[src/rtl/shift_add_mult_ctrl.sv]
// -----------------------------------------------------------------------------
// shift_add_mult_ctrl
//
// Unsigned 8x8 -> 16-bit multiplier built from one 8-bit ripple-carry adder
// that is reused over eight add-and-shift iterations. This block owns the
// operand, accumulator and multiplier registers, the iteration counter and
// the start/busy/done handshake.
//
// Ports:
//   clk    in   1   single clock, rising edge
//   reset  in   1   synchronous, active-high
//   start  in   1   multiply request, accepted in IDLE or DONE
//   A      in   8   multiplicand, latched on acceptance
//   B      in   8   multiplier, latched on acceptance
//   P      out 16   product, registered, held until the next completed result
//   busy   out  1   high during the eight iterations
//   done   out  1   one-cycle pulse when P holds a new result
//
// State table:
//   state   | meaning
//   IDLE    | waiting for start
//   RUN     | one add-and-shift iteration per edge, eight in total
//   DONE    | P just updated; start here reloads and runs back-to-back
// -----------------------------------------------------------------------------
module shift_add_mult_ctrl (
    input  logic        clk,
    input  logic        reset,
    input  logic        start,
    input  logic [7:0]  A,
    input  logic [7:0]  B,
    output logic [15:0] P,
    output logic        busy,
    output logic        done
);

    typedef enum logic [1:0] {
        ST_IDLE = 2'd0,
        ST_RUN  = 2'd1,
        ST_DONE = 2'd2
    } state_t;

    state_t      r_state;
    state_t      w_state_nxt;

    logic [7:0]  r_m;
    logic [7:0]  r_q;
    logic [7:0]  r_acc;
    logic [2:0]  r_cnt;
    logic [15:0] r_p;

    logic        w_load;
    logic        w_step;
    logic        w_last;

    // Shared ripple-carry adder: ACC + M, carry-in tied low.
    logic [8:0]  w_carry;
    logic [7:0]  w_sum;

    assign w_carry[0] = 1'b0;

    for (genvar i = 0; i < 8; i++) begin : g_rca
        assign w_sum[i]       = r_acc[i] ^ r_m[i] ^ w_carry[i];
        assign w_carry[i + 1] = (r_acc[i] & r_m[i]) | (w_carry[i] & (r_acc[i] ^ r_m[i]));
    end

    // One iteration: conditional add into {C,ACC}, then shift {C,ACC,Q}
    // right by one. The carry C only exists between the add and the shift:
    // the shift always moves it into ACC[7] and leaves a zero behind, so it
    // never needs to survive across an edge.
    logic        w_add_c;
    logic [7:0]  w_add_acc;
    logic [7:0]  w_acc_nxt;
    logic [7:0]  w_q_nxt;

    always_comb begin
        w_add_c   = 1'b0;
        w_add_acc = r_acc;
        if (r_q[0]) begin
            w_add_c   = w_carry[8];
            w_add_acc = w_sum;
        end
        w_acc_nxt = {w_add_c, w_add_acc[7:1]};
        w_q_nxt   = {w_add_acc[0], r_q[7:1]};
    end

    always_comb begin
        w_state_nxt = r_state;
        w_load      = 1'b0;
        w_step      = 1'b0;
        w_last      = 1'b0;
        case (r_state)
            ST_IDLE: begin
                if (start) begin
                    w_load      = 1'b1;
                    w_state_nxt = ST_RUN;
                end
            end
            ST_RUN: begin
                w_step = 1'b1;
                if (r_cnt == 3'd7) begin
                    w_last      = 1'b1;
                    w_state_nxt = ST_DONE;
                end
            end
            ST_DONE: begin
                if (start) begin
                    w_load      = 1'b1;
                    w_state_nxt = ST_RUN;
                end else begin
                    w_state_nxt = ST_IDLE;
                end
            end
            default: begin
                w_state_nxt = ST_IDLE;
            end
        endcase
    end

    always_ff @(posedge clk) begin
        if (reset) begin
            r_state <= ST_IDLE;
        end else begin
            r_state <= w_state_nxt;
        end
    end

    always_ff @(posedge clk) begin
        if (reset) begin
            r_m   <= 8'd0;
            r_q   <= 8'd0;
            r_acc <= 8'd0;
            r_cnt <= 3'd0;
            r_p   <= 16'd0;
        end else if (w_load) begin
            r_m   <= A;
            r_q   <= B;
            r_acc <= 8'd0;
            r_cnt <= 3'd0;
        end else if (w_step) begin
            r_acc <= w_acc_nxt;
            r_q   <= w_q_nxt;
            r_cnt <= r_cnt + 3'd1;
            if (w_last) begin
                r_p <= {w_acc_nxt, w_q_nxt};
            end
        end
    end

    assign P    = r_p;
    assign busy = (r_state == ST_RUN);
    assign done = (r_state == ST_DONE);

endmodule
[config.mk]
export PLATFORM = asap7
export DESIGN_NAME = shift_add_mult_ctrl
export DESIGN_NICKNAME = d
export VERILOG_FILES = /design/src/rtl/shift_add_mult_ctrl.sv
export SDC_FILE = /design/constraint.sdc
export NUM_CORES = 1
export LEC_CHECK = 0
export ABC_AREA = 1
export BUFFER_PORTS_ARGS = -buffer_cell BUFx2_ASAP7_75t_R
export CAP_MARGIN = 20
export CELL_PAD_IN_SITES_DETAIL_PLACEMENT = 0
export CELL_PAD_IN_SITES_GLOBAL_PLACEMENT = 1
export CORE_MARGIN = 1.5
export CORE_UTILIZATION = 49
export CORNER = TC
export CTS_BUF_LIST = BUFx4_ASAP7_75t_R BUFx8_ASAP7_75t_R BUFx16f_ASAP7_75t_R
export CTS_CLUSTER_SIZE = 25
export DETAILED_ROUTE_END_ITERATION = 10
export PLACE_DENSITY = 0.95
export SYNTH_ARGS = -nofsm -noshare
export SYNTH_HDL_FRONTEND = slang
export SYNTH_SLANG_ARGS = --single-unit
[constraint.sdc]
# times in ps, capacitances in fF
create_clock -name clk -period 730 [get_ports clk]
set_input_delay 146 -clock clk [delete_from_list [all_inputs] [get_ports clk]]
set_output_delay 146 -clock clk [all_outputs]
set_load 2 [all_outputs]
[asap7_excerpts/config.mk]
# From asap7/config.mk (excerpt)
# A value set with ?= is a default, which the design's own settings replace.
export DONT_USE_CELLS          = *x1p*_ASAP7* *xp*_ASAP7*
export DONT_USE_CELLS          += SDF* ICG*
export IO_PLACER_H             ?= M4
export IO_PLACER_V             ?= M5
export MIN_ROUTING_LAYER       ?= M2
export MIN_CLK_ROUTING_LAYER   ?= M4
export MAX_ROUTING_LAYER       ?= M7
[asap7_excerpts/tech.lef]
# From asap7/lef/asap7_tech_1x_201209.lef (excerpt)
LAYER M2
  TYPE ROUTING ;
  DIRECTION HORIZONTAL ;
  WIDTH 0.018 ;
  PITCH 0.045 0.036 ;
END M2
LAYER M3
  TYPE ROUTING ;
  DIRECTION VERTICAL ;
  PITCH 0.036 ;
  WIDTH 0.018 ;
END M3
LAYER M4
  TYPE ROUTING ;
  DIRECTION HORIZONTAL ;
  PITCH 0.048 ;
  WIDTH 0.024 ;
END M4
LAYER M5
  TYPE ROUTING ;
  DIRECTION VERTICAL ;
  PITCH 0.048 ;
  WIDTH 0.024 ;
END M5
LAYER M6
  TYPE ROUTING ;
  DIRECTION HORIZONTAL ;
  PITCH 0.064 ;
  WIDTH 0.032 ;
END M6
LAYER M7
  TYPE ROUTING ;
  DIRECTION VERTICAL ;
  PITCH 0.064 ;
  WIDTH 0.032 ;
  TYPE ROUTING ;
  DIRECTION VERTICAL ;
END M7
# From asap7/lef/asap7sc7p5t_28_R_1x_220121a.lef (excerpt)
SITE asap7sc7p5t
  CLASS CORE ;
  SIZE 0.054 BY 0.270 ;
END asap7sc7p5t
[asap7_excerpts/setRC.tcl]
# From asap7/setRC.tcl (excerpt)
# Resistance in kohm and capacitance in fF, per um of wire. Final timing uses extracted values instead.
set_layer_rc -layer M2 -resistance 4.62311E-02 -capacitance 1.84542E-01
set_layer_rc -layer M3 -resistance 3.63251E-02 -capacitance 1.53955E-01
set_layer_rc -layer M4 -resistance 2.03083E-02 -capacitance 1.89434E-01
set_layer_rc -layer M5 -resistance 1.93005E-02 -capacitance 1.71593E-01
set_layer_rc -layer M6 -resistance 1.18619E-02 -capacitance 1.76146E-01
set_layer_rc -layer M7 -resistance 1.25311E-02 -capacitance 1.47030E-01
set_wire_rc -signal -resistance 3.23151E-02 -capacitance 1.73323E-01
set_wire_rc -clock -resistance 5.13971E-02 -capacitance 1.44549E-01
[asap7_excerpts/cells.lib]
/* Excerpt of the cell library that the flow read, with its values unchanged. Cells: for some kinds
   of gate, the type with the most instances after synthesis of the first run. It also covers part
   of the worst setup path after synthesis of the first run. Some of that path's arcs have their
   delay table, with only the index points near the path's slews and loads. Where several tables fit
   an arc's edges, the slowest sets its delay; tables that set no delay on this path are left out.
   All files have the units and conditions of the first. Other cells, attributes and tables are
   omitted. */
/* asap7/lib/NLDM/asap7sc7p5t_AO_RVT_TT_nldm_211120.lib.gz */
library (asap7sc7p5t_AO_RVT_TT_nldm_211120) {
  delay_model : table_lookup;
  capacitive_load_unit (1,ff);
  leakage_power_unit : "1pW";
  time_unit : "1ps";
  voltage_unit : "1V";
  nom_temperature : 25;
  nom_voltage : 0.7;
  operating_conditions (PVT_0P7V_25C) {
    process : 1;
    temperature : 25;
    voltage : 0.7;
  }
  lu_table_template (delay_template_7x7_x1) {
    variable_1 : input_net_transition;
    variable_2 : total_output_net_capacitance;
  }
  cell (AOI21x1_ASAP7_75t_R) {
    area : 0.11664;
    pin (Y) {
      direction : output;
      function : "(!A1 * !B) + (!A2 * !B)";
      timing () {
        related_pin : "A2";
        timing_sense : negative_unate;
        timing_type : combinational;
        cell_rise (delay_template_7x7_x1) {
          index_1 ("5, 10, 20");
          index_2 ("0.36, 0.72");
          values ( \
            "8.81627, 10.2534", \
            "10.205, 11.6247", \
            "12.4691, 14.1163" \
          );
        }
      }
    }
    pin (A1) {
      direction : input;
      capacitance : 1.11252;
    }
    pin (A2) {
      direction : input;
      capacitance : 0.963289;
    }
    pin (B) {
      direction : input;
      capacitance : 1.13437;
    }
  }
}
/* asap7/lib/NLDM/asap7sc7p5t_INVBUF_RVT_TT_nldm_220122.lib.gz */
library (asap7sc7p5t_INVBUF_RVT_TT_nldm_211120) {
  lu_table_template (delay_template_7x7_x1) {
    variable_1 : input_net_transition;
    variable_2 : total_output_net_capacitance;
  }
  cell (INVx1_ASAP7_75t_R) {
    area : 0.04374;
    leakage_power () {
      value : 51.1588;
    }
    pin (Y) {
      direction : output;
      function : "!A";
      timing () {
        related_pin : "A";
        timing_sense : negative_unate;
        timing_type : combinational;
        cell_fall (delay_template_7x7_x1) {
          index_1 ("20, 40");
          index_2 ("0.72, 1.44, 2.88");
          values ( \
            "10.1061, 13.3743, 18.4017", \
            "13.269, 17.8226, 24.5832" \
          );
        }
      }
    }
    pin (A) {
      direction : input;
      capacitance : 0.619928;
    }
  }
}
/* asap7/lib/NLDM/asap7sc7p5t_OA_RVT_TT_nldm_211120.lib.gz */
library (asap7sc7p5t_OA_RVT_TT_nldm_211120) {
  cell (OAI21x1_ASAP7_75t_R) {
    area : 0.11664;
    leakage_power () {
      value : 140.085;
    }
    pin (Y) {
      direction : output;
      function : "(!A1 * !A2) + (!B)";
    }
    pin (A1) {
      direction : input;
      capacitance : 1.1124;
    }
    pin (A2) {
      direction : input;
      capacitance : 0.952497;
    }
    pin (B) {
      direction : input;
      capacitance : 1.25069;
    }
  }
}
/* asap7/lib/NLDM/asap7sc7p5t_SEQ_RVT_TT_nldm_220123.lib */
library (asap7sc7p5t_SEQ_RVT_TT_nldm_220123) {
  lu_table_template (delay_template_7x7) {
    variable_1 : input_net_transition;
    variable_2 : total_output_net_capacitance;
  }
  cell (DFFHQNx1_ASAP7_75t_R) {
    area : 0.2916;
    leakage_power () {
      value : 229.737;
    }
    pin (QN) {
      direction : output;
      function : "IQN";
      timing () {
        related_pin : "CLK";
        timing_sense : non_unate;
        timing_type : rising_edge;
        cell_rise (delay_template_7x7) {
          index_1 ("5, 10, 20");
          index_2 ("2.88, 5.76, 11.52");
          values ( \
            "59.6949, 73.0025, 96.6372", \
            "61.4278, 74.7336, 98.3684", \
            "64.6866, 77.9935, 101.628" \
          );
        }
      }
    }
    pin (CLK) {
      direction : input;
      capacitance : 0.474736;
    }
    pin (D) {
      direction : input;
      capacitance : 0.558822;
    }
    ff (IQN,IQNN) {
      clocked_on : "CLK";
      next_state : "!D";
    }
  }
}
/* asap7/lib/NLDM/asap7sc7p5t_SIMPLE_RVT_TT_nldm_211120.lib.gz */
library (asap7sc7p5t_SIMPLE_RVT_TT_nldm_211120) {
  lu_table_template (delay_template_7x7_x1) {
    variable_1 : input_net_transition;
    variable_2 : total_output_net_capacitance;
  }
  cell (FAx1_ASAP7_75t_R) {
    area : 0.20412;
    pin (CON) {
      direction : output;
      function : "(!A * !B) + (!A * !CI) + (!B * !CI)";
    }
    pin (SN) {
      direction : output;
      function : "(A * B * !CI) + (A * !B * CI) + (!A * B * CI) + (!A * !B * !CI)";
      timing () {
        related_pin : "CI";
        timing_sense : positive_unate;
        timing_type : combinational;
        when : "(!A * B)";
        cell_fall (delay_template_7x7_x1) {
          index_1 ("10, 20");
          index_2 ("0.72, 1.44, 2.88");
          values ( \
            "38.0219, 51.8179, 79.0035", \
            "40.9192, 54.6979, 82.2491" \
          );
        }
      }
    }
    pin (A) {
      direction : input;
      capacitance : 1.82696;
    }
    pin (B) {
      direction : input;
      capacitance : 1.99671;
    }
    pin (CI) {
      direction : input;
      capacitance : 1.49446;
    }
  }
  cell (NAND2x1_ASAP7_75t_R) {
    area : 0.08748;
    leakage_power () {
      value : 91.2355;
    }
    pin (Y) {
      direction : output;
      function : "(!A) + (!B)";
      timing () {
        related_pin : "B";
        timing_sense : negative_unate;
        timing_type : combinational;
        cell_fall (delay_template_7x7_x1) {
          index_1 ("10, 20, 40");
          index_2 ("0.72, 1.44");
          values ( \
            "8.14373, 10.2745", \
            "10.2158, 13.1088", \
            "12.9037, 16.8992" \
          );
        }
      }
    }
    pin (A) {
      direction : input;
      capacitance : 0.990183;
    }
    pin (B) {
      direction : input;
      capacitance : 0.990331;
    }
  }
  cell (NOR2x1_ASAP7_75t_R) {
    area : 0.08748;
    leakage_power () {
      value : 82.0628;
    }
    pin (Y) {
      direction : output;
      function : "(!A * !B)";
    }
    pin (A) {
      direction : input;
      capacitance : 1.00136;
    }
    pin (B) {
      direction : input;
      capacitance : 1.01718;
    }
  }
}
Cells and area after synthesis of the first run, for the excerpt's cell types
{ "synth_cells_by_type": {"columns": ["cell", "n", "area_um2"], "rows": [
  ["DFFHQNx1", 45, 13.122],
  ["INVx1", 41, 1.793],
  ["NAND2x1", 28, 2.449],
  ["OAI21x1", 25, 2.916],
  ["NOR2x1", 21, 1.837],
  ["AOI21x1", 17, 1.983],
  ["FAx1", 7, 1.429],
  ["other types (19)", 67, 7.946],
  ["total", 251, 33.476]
]} }

Cell delays on the worst setup path before layout of the first run
OpenSTA, ideal clock, no wires.
{ "synth_launch": {"path_type": "reg-to-reg", "launch_clk_at_ps": 0.0} }
{ "synth_path_arcs": {"columns": ["cell", "pins", "edges", "input_transition_ps", "fanout", "output_load_fF", "arc_delay_ps"], "rows": [
  ["DFFHQNx1", "CLK -> QN", "rise -> rise", 0.0, 3, 3.02, 58.6],
  ["NOR2x1", "B -> Y", "rise -> fall", 38.3, 1, 1.49, 19.4],
  ["FAx1", "CI -> CON", "fall -> rise", 20.0, 1, 0.62, 22.3],
  ["INVx1", "A -> Y", "rise -> fall", 34.5, 1, 1.49, 16.8],
  ["FAx1", "CI -> CON", "fall -> rise", 18.4, 1, 0.62, 21.8],
  ["INVx1", "A -> Y", "rise -> fall", 34.5, 1, 1.49, 16.8],
  ["FAx1", "CI -> CON", "fall -> rise", 18.4, 1, 0.62, 21.8],
  ["INVx1", "A -> Y", "rise -> fall", 34.5, 1, 1.49, 16.8],
  ["FAx1", "CI -> CON", "fall -> rise", 18.4, 1, 0.62, 21.8],
  ["INVx1", "A -> Y", "rise -> fall", 34.5, 1, 1.49, 16.8],
  ["FAx1", "CI -> CON", "fall -> rise", 18.4, 1, 0.62, 21.8],
  ["INVx1", "A -> Y", "rise -> fall", 34.5, 1, 1.49, 16.8],
  ["FAx1", "CI -> CON", "fall -> rise", 18.4, 1, 0.62, 21.8],
  ["INVx1", "A -> Y", "rise -> fall", 34.5, 1, 1.49, 16.8],
  ["FAx1", "CI -> SN", "fall -> fall", 18.4, 1, 1.01, 46.1],
  ["NOR2x1", "B -> Y", "fall -> rise", 32.2, 1, 0.56, 13.4],
  ["AO21x1", "B -> Y", "rise -> rise", 15.9, 2, 1.98, 22.6],
  ["NAND2x1", "B -> Y", "rise -> fall", 21.9, 1, 0.96, 11.5],
  ["AOI21x1", "A2 -> Y", "fall -> rise", 13.1, 1, 0.56, 11.7]
]} }
{ "synth_path_end": {"t_arrival_ps": 415.6, "required_ps": 708.8, "setup_slack_ps": 293.3} }

==> results of run 1 <==
[cell usage after synthesis, drive strengths merged]
library cell and number:
OAI21 25, NAND2 30, NOR3 1, DFFHQN 45, INV 46, AOI221 7
BUF 11, AOI21 17, XOR2 1, OA211 2, AND2 1, FA 7
AOI211 2, NAND3 1, NOR2 24, AND3 9, OA21 14, AO21 8
[power by group]
part | internal, uW | switching, uW | total, uW
sequential | 76.4 | 3.22 | 79.6
combinational | 7.02 | 12.3 | 19.3
clock | 15.6 | 23.0 | 38.5
[critical path, stage by stage, from the launching register on]
cell	delay, ps
DFFHQNx1	68
NOR2x1	21
FAx1	24
INVx1	18
FAx1	23
INVx1	18
FAx1	23
INVx1	17
FAx1	22
INVx1	17
FAx1	22
INVx1	17
FAx1	22
INVx1	17
FAx1	45
NOR2x1	16
AO21x1	33
NAND2x1	17
AOI21x1	12
[metal layers]
metal | wire (um) | vias to the layer above | part of all wire
M1 | - | 850 | -
M2 | 231 | 1107 | 0.44
M3 | 243 | 64 | 0.46
M4 | 30 | 23 | 0.057
M5 | 21 | 0 | 0.040
M6 | 0 | 0 | 0
M7 | 0 | - | 0
[metrics by stage]
| step | hold WS [ps] | std cells |
|---|---|---|
| after floorplan | 56.1 | 251 |
| after global placement | 58.1 | 336 |
| final | 57.7 | 344 |
| after CTS | 58.3 | 344 |
| after detailed placement | 58.6 | 336 |
| after global routing | 60.4 | 344 |
[sequential cells by signal, indices dropped and copies added, names as in the netlist]
name	flops
r_state	2
r_cnt	3
r_acc	8
P	16
r_q	8
r_m	8
[cell families (layout without fill, tap and decap cells)]
kind of cell	Yosys count	in the layout
compound gates	75	75
simple gates	66	66
buf+inv	57	90
flops	45	45
fa+ha+maj	7	7
xor+xnor	1	1
[placed cells by master (no fill, tap or decap), types with 5 or more instances in the layout]
cell,instances
AOI221x1,7
OAI21x1,25
NAND2x1,28
AND3x1,9
AOI21x1,17
AO21x1,8
INVx1,41
DFFHQNx1,45
BUFx4,6
NOR2x1,21
BUFx2,36
OA21x2,14
FAx1,7
INVx2,5
[path summary, 6_finish.rpt]
| kind | startpoint | end | cells past startpoint |
|---|---|---|---|
| worst min-delay path | r_acc[7] | r_acc[7] | 1 |
| worst max-delay path | r_m[0] | P[14] | 18 |
| worst max register to register | r_m[0] | P[14] | 18 |
| worst min register to register | r_acc[7] | r_acc[7] | 1 |
[cell type report]
| cell class | count | area (um2) |
|---|---|---|
| inverter | 46 | 2.11 |
| fill | 363 | 29.2 |
| tap | 60 | 1.75 |
| timing repair buffer | 36 | 2.62 |
| clock buffer | 6 | 0.612 |
| clock inverter | 2 | 0.117 |
| multi-input combinational | 149 | 17.0 |
| sequential | 45 | 13.1 |
==> impl_metrics.toml, run 1 <==
[cts]
cts.sinks = 45
cts_made_buffers = 5
root_buffer = "BUFx4"
cts_tree = "done"
htree_levels = 2
cts_setup_buffers = 0
clock_path_buffers = 2
cts.clk_slew.worst_paths_ps = 26
insertion_delay_ps = 57
ctsResizeCount = 0
ctsHoldBuffers = 0

[power_and_ir_drop]
p_total_uw = 137
vdd.ir_drop.worst_uv = 1090
pwr_density_cell_mw_per_mm2 = 3680
cellLeakagePower_uw = 0.0304

[route]
drtIter0Drc = 27
wl_um = 528
drt-vias-per-instance = 5.94
drc = 0
via_count = 2044
dr.pass1.iters = 2
avgRoutedWirePerCell_um = 1.53
drtAntennaViolNets = 0

[final_layout]
antenna_cells = 0
drive_gt1_frac = 0.257
design_area_um2 = 37.3
post-route-util = 0.561
syn2layout_area_growth_pct = 11.5
nets = 309

[global_route]
grt_start_max_net_pins = 27
overflow = 0
grt_pass1_vias = 2019
top_usage_layer = "M2"
grt_usage = 0.0541
gr-usage-m3 = 0.106
use_m2 = 0.119
use_m4 = 0.0189
grt_pass1_wl_um = 885

[placed_design]
place_ws_ps = 270
dp_hpwl_um = 407
finalWeightedCongestion = 0.517
portBuffers = 36
dpl_cell_area_um2 = 36.6

[worst_setup_path]
cp-end-kind = "flip-flop"
reg2reg_setup_slack_ps = 271
critPathRequiredTime_ps = 781
arrival_ps = 510
crit_type = "flip-flop to flip-flop"
start_kind = "flip-flop"
path_max_fanout = 3

[synthesis]
synthTopCellsByArea = "DFFHQNx1, OAI21x1, NAND2x1, AOI21x1, NOR2x1"
synth_area_per_cell_um2 = 0.133
synth_fa_ha_area_frac = 0.0427
syn-cell-area_um2 = 33.5
synth-compound-area-share = 0.270
synth_top_area_frac = 0.392
synth_comb_area_leader = "compound AO/OA/AOI/OAI gates"
synth_cells = 251
synthXorXnorAreaFrac = 0.00479
synth_cell_types = 26
synth_fp_nets = 277
yosysWarnings = 1
ys_ff_latch = 45
ys_seq_area_frac = 0.392
yosys.area.top_type = "DFFHQNx1"
synth_simple_gate_area_frac = 0.189

[sta]
hold_viol_final = 0
finalSetupViolCount = 0
finalCriticalPeriod_ps = 459
skew_ps = 3.66
max_freq_mhz = 2180
slew-limit-headroom = 0.538
setup_tns_ps = 0
rsz0062_at_grt = "false"
worst-slew-pin-transition_ps = 148
worst_slack_ps = 271
period_share = 0.629
slew_violations = 0

[die]
fp.dieH_um = 11.3
die_w_um = 11.3
io_pins = 37
rows = 30
die_area_um2 = 127
start_util = 0.504
core_um2 = 66.5

[hold_path]
min_path_type = "flip-flop to flip-flop"

[status]
status = "completed"

[job]
drv_cap = 0
No activity file was read; power rests on OpenSTA's default activity.
==> run 2, diff against run 1 <==
--- a/config.mk
+++ b/config.mk
@@ -11,12 +11,12 @@
 export CELL_PAD_IN_SITES_DETAIL_PLACEMENT = 0
 export CELL_PAD_IN_SITES_GLOBAL_PLACEMENT = 1
 export CORE_MARGIN = 1.5
-export CORE_UTILIZATION = 49
+export CORE_UTILIZATION = 45
 export CORNER = TC
 export CTS_BUF_LIST = BUFx4_ASAP7_75t_R BUFx8_ASAP7_75t_R BUFx16f_ASAP7_75t_R
 export CTS_CLUSTER_SIZE = 25
 export DETAILED_ROUTE_END_ITERATION = 10
-export PLACE_DENSITY = 0.95
+export PLACE_DENSITY = 0.9
 export SYNTH_ARGS = -nofsm -noshare
 export SYNTH_HDL_FRONTEND = slang
 export SYNTH_SLANG_ARGS = --single-unit
==> constraint.sdc (replaced) <==
# times in ps, capacitances in fF
create_clock -name clk -period 445 [get_ports clk]
set_input_delay 89 -clock clk [delete_from_list [all_inputs] [get_ports clk]]
set_output_delay 89 -clock clk [all_outputs]
set_load 2 [all_outputs]
==> impl_metrics.toml, run 2 (same netlist as run 1, synthesis figures left out) <==
[cts]
cts.clk_slew.worst_paths_ps = 26
ctsHoldBuffers = 0
htree_levels = 2
cts_made_buffers = 5
cts_setup_buffers = 1
ctsResizeCount = 0
cts_tree = "done"
clock_path_buffers = 2
insertion_delay_ps = 58
root_buffer = "BUFx4"
cts.sinks = 45

[global_route]
grt_usage = 0.0513
grt_pass1_wl_um = 909
overflow = 0
grt_pass1_vias = 1936
grt_start_max_net_pins = 27

[final_layout]
regArea_um2 = 13.1
largest_reg_flops = 16
multiInputGateArea_um2 = 17.0
mostFrequentLayoutCells = "DFFHQNx1, INVx1, BUFx2, NAND2x1, OAI21x1"
fill_cells = 408
drive_gt1_frac = 0.265
layout_commonest_cell = "DFFHQNx1"
antenna_cells = 0
post-route-util = 0.524
syn2layout_area_growth_pct = 12.4
design_area_um2 = 37.6
nets = 312

[die]
io_pins = 37
die_area_um2 = 135
core_um2 = 71.9
fp.dieH_um = 11.6
start_util = 0.466
die_w_um = 11.6
rows = 31

[worst_setup_path]
critPathMaxStageDelay_ps = 61
reg2reg_setup_slack_ps = -3
critPathRequiredTime_ps = 490
slowest_stage = "DFFHQNx1"
crit_top_cell = "FAx1"
reg2regPathDepth = 18
r2r_start = "r_m[0]"
start_kind = "flip-flop"
cp_num_buf_inv = 6
r2r_end = "P[14]"
arrival_ps = 493
path_cells = "NOR2x1, FAx1, INVx1, FAx1, INVx1, FAx1, INVx1, FAx1, INVx1, FAx1, INVx1, FAx1, INVx1, FAx1, NOR2x1, AO21x1, NAND2x1, AOI21x1"
crit_type = "flip-flop to flip-flop"
cp-end-kind = "flip-flop"
path_max_fanout = 2
cpLargestDelayFamily = "adder cells"

[route]
wl_um = 529
via_count = 2024
drt-vias-per-instance = 5.80
drc = 0
drtAntennaViolNets = 0
dr.pass1.iters = 4
avgRoutedWirePerCell_um = 1.52
drtIter0Drc = 14

[power_and_ir_drop]
cellLeakagePower_uw = 0.0309
pwr_density_cell_mw_per_mm2 = 6000
internal_power_uw = 163
vdd.ir_drop.worst_uv = 1280
p_total_uw = 226
seq_power_share = 0.577
comb_power_share = 0.143
pwr-share-clk = 0.280
p_switching_uw = 63.2
switching_share = 0.280

[status]
status = "complete, but fails checks"
violations = "negative setup slack"

[hold_path]
min_path_type = "primary input to flip-flop"
min_from = "B[4]"
whs_endpoint = "r_q[4]"
min_path_cells = 3

[sta]
worst-slew-pin-transition_ps = 150
skew_ps = 3.94
hold_viol_final = 0
setup_tns_ps = -5.77
max_freq_mhz = 2230
slew-limit-headroom = 0.532
rsz0062_at_grt = "true"
finalSetupViolCount = 2
period_share = 1.01
slew_violations = 0
finalCriticalPeriod_ps = 448
worst_slack_ps = -3.13

[placed_design]
dpl_cell_area_um2 = 36.8
portBuffers = 36
finalWeightedCongestion = 0.502
place_ws_ps = -7.65
dp_hpwl_um = 405

[job]
drv_cap = 0
[run 2: cell count changes in the layout (fill, tap and decap cells not counted), sizes merged]
cell	delta
BUF	+3
[run 2: metal layers]
layer | track usage | wire length [um] | share of wire
M2 | 0.120 | 230 | 0.43
M3 | 0.0915 | 229 | 0.43
M4 | 0.0191 | 41 | 0.078
M5 | 0.0221 | 27 | 0.051
M6 | 0 | 0 | 0
M7 | 0 | 0 | 0
[run 2: layout make-up]
type,instances,share of cell area
repair buffers,39,0.0767
inverters,46,0.0562
well taps,62,0.0480
clock buffers,6,0.0163
flip-flops and latches,45,0.349
multi-input cells,149,0.451
clock inverters,2,0.00310
[run 2: per-stage QoR]
step	cells	hold slack [ps]
floorplan	251	56.1
global placement	340	58.0
detailed placement	340	57.6
CTS	349	53.8
global route	349	52.9
finish	349	53.4
[run 2: worst register-to-register path: stages, from the launching register on]
cell	delay, ps
DFFHQNx1	61
NOR2x1	18
FAx1	25
INVx1	18
FAx1	23
INVx1	17
FAx1	22
INVx1	17
FAx1	22
INVx1	17
FAx1	22
INVx1	17
FAx1	23
INVx1	18
FAx1	48
NOR2x1	15
AO21x1	25
NAND2x1	13
AOI21x1	15
[run 2: power by group through the flow]
stage / sequential (uW) / clock (uW) / combinational (uW)
2_1_floorplan: 134 / 0 / 30.2
3_3_place_gp: 135 / 0 / 32.2
3_5_place_dp: 135 / 0 / 32.5
4_1_cts: 130 / 64.1 / 32.6
5_1_grt: 131 / 67.7 / 34.2
6_report: 130 / 63.2 / 32.3
[run 2: worst max path at each step]
stage                  start       end  slack (ps)  cells past startpoint
finish                r_m[0]     P[14]          -3                     18
global route          r_m[0]  r_acc[6]         -27                     18
CTS                   r_m[0]     P[14]          -6                     18
detailed placement  r_acc[0]     P[14]          -8                     18
global placement    r_acc[0]     P[14]           2                     18
floorplan             r_m[0]  r_acc[6]           8                     18
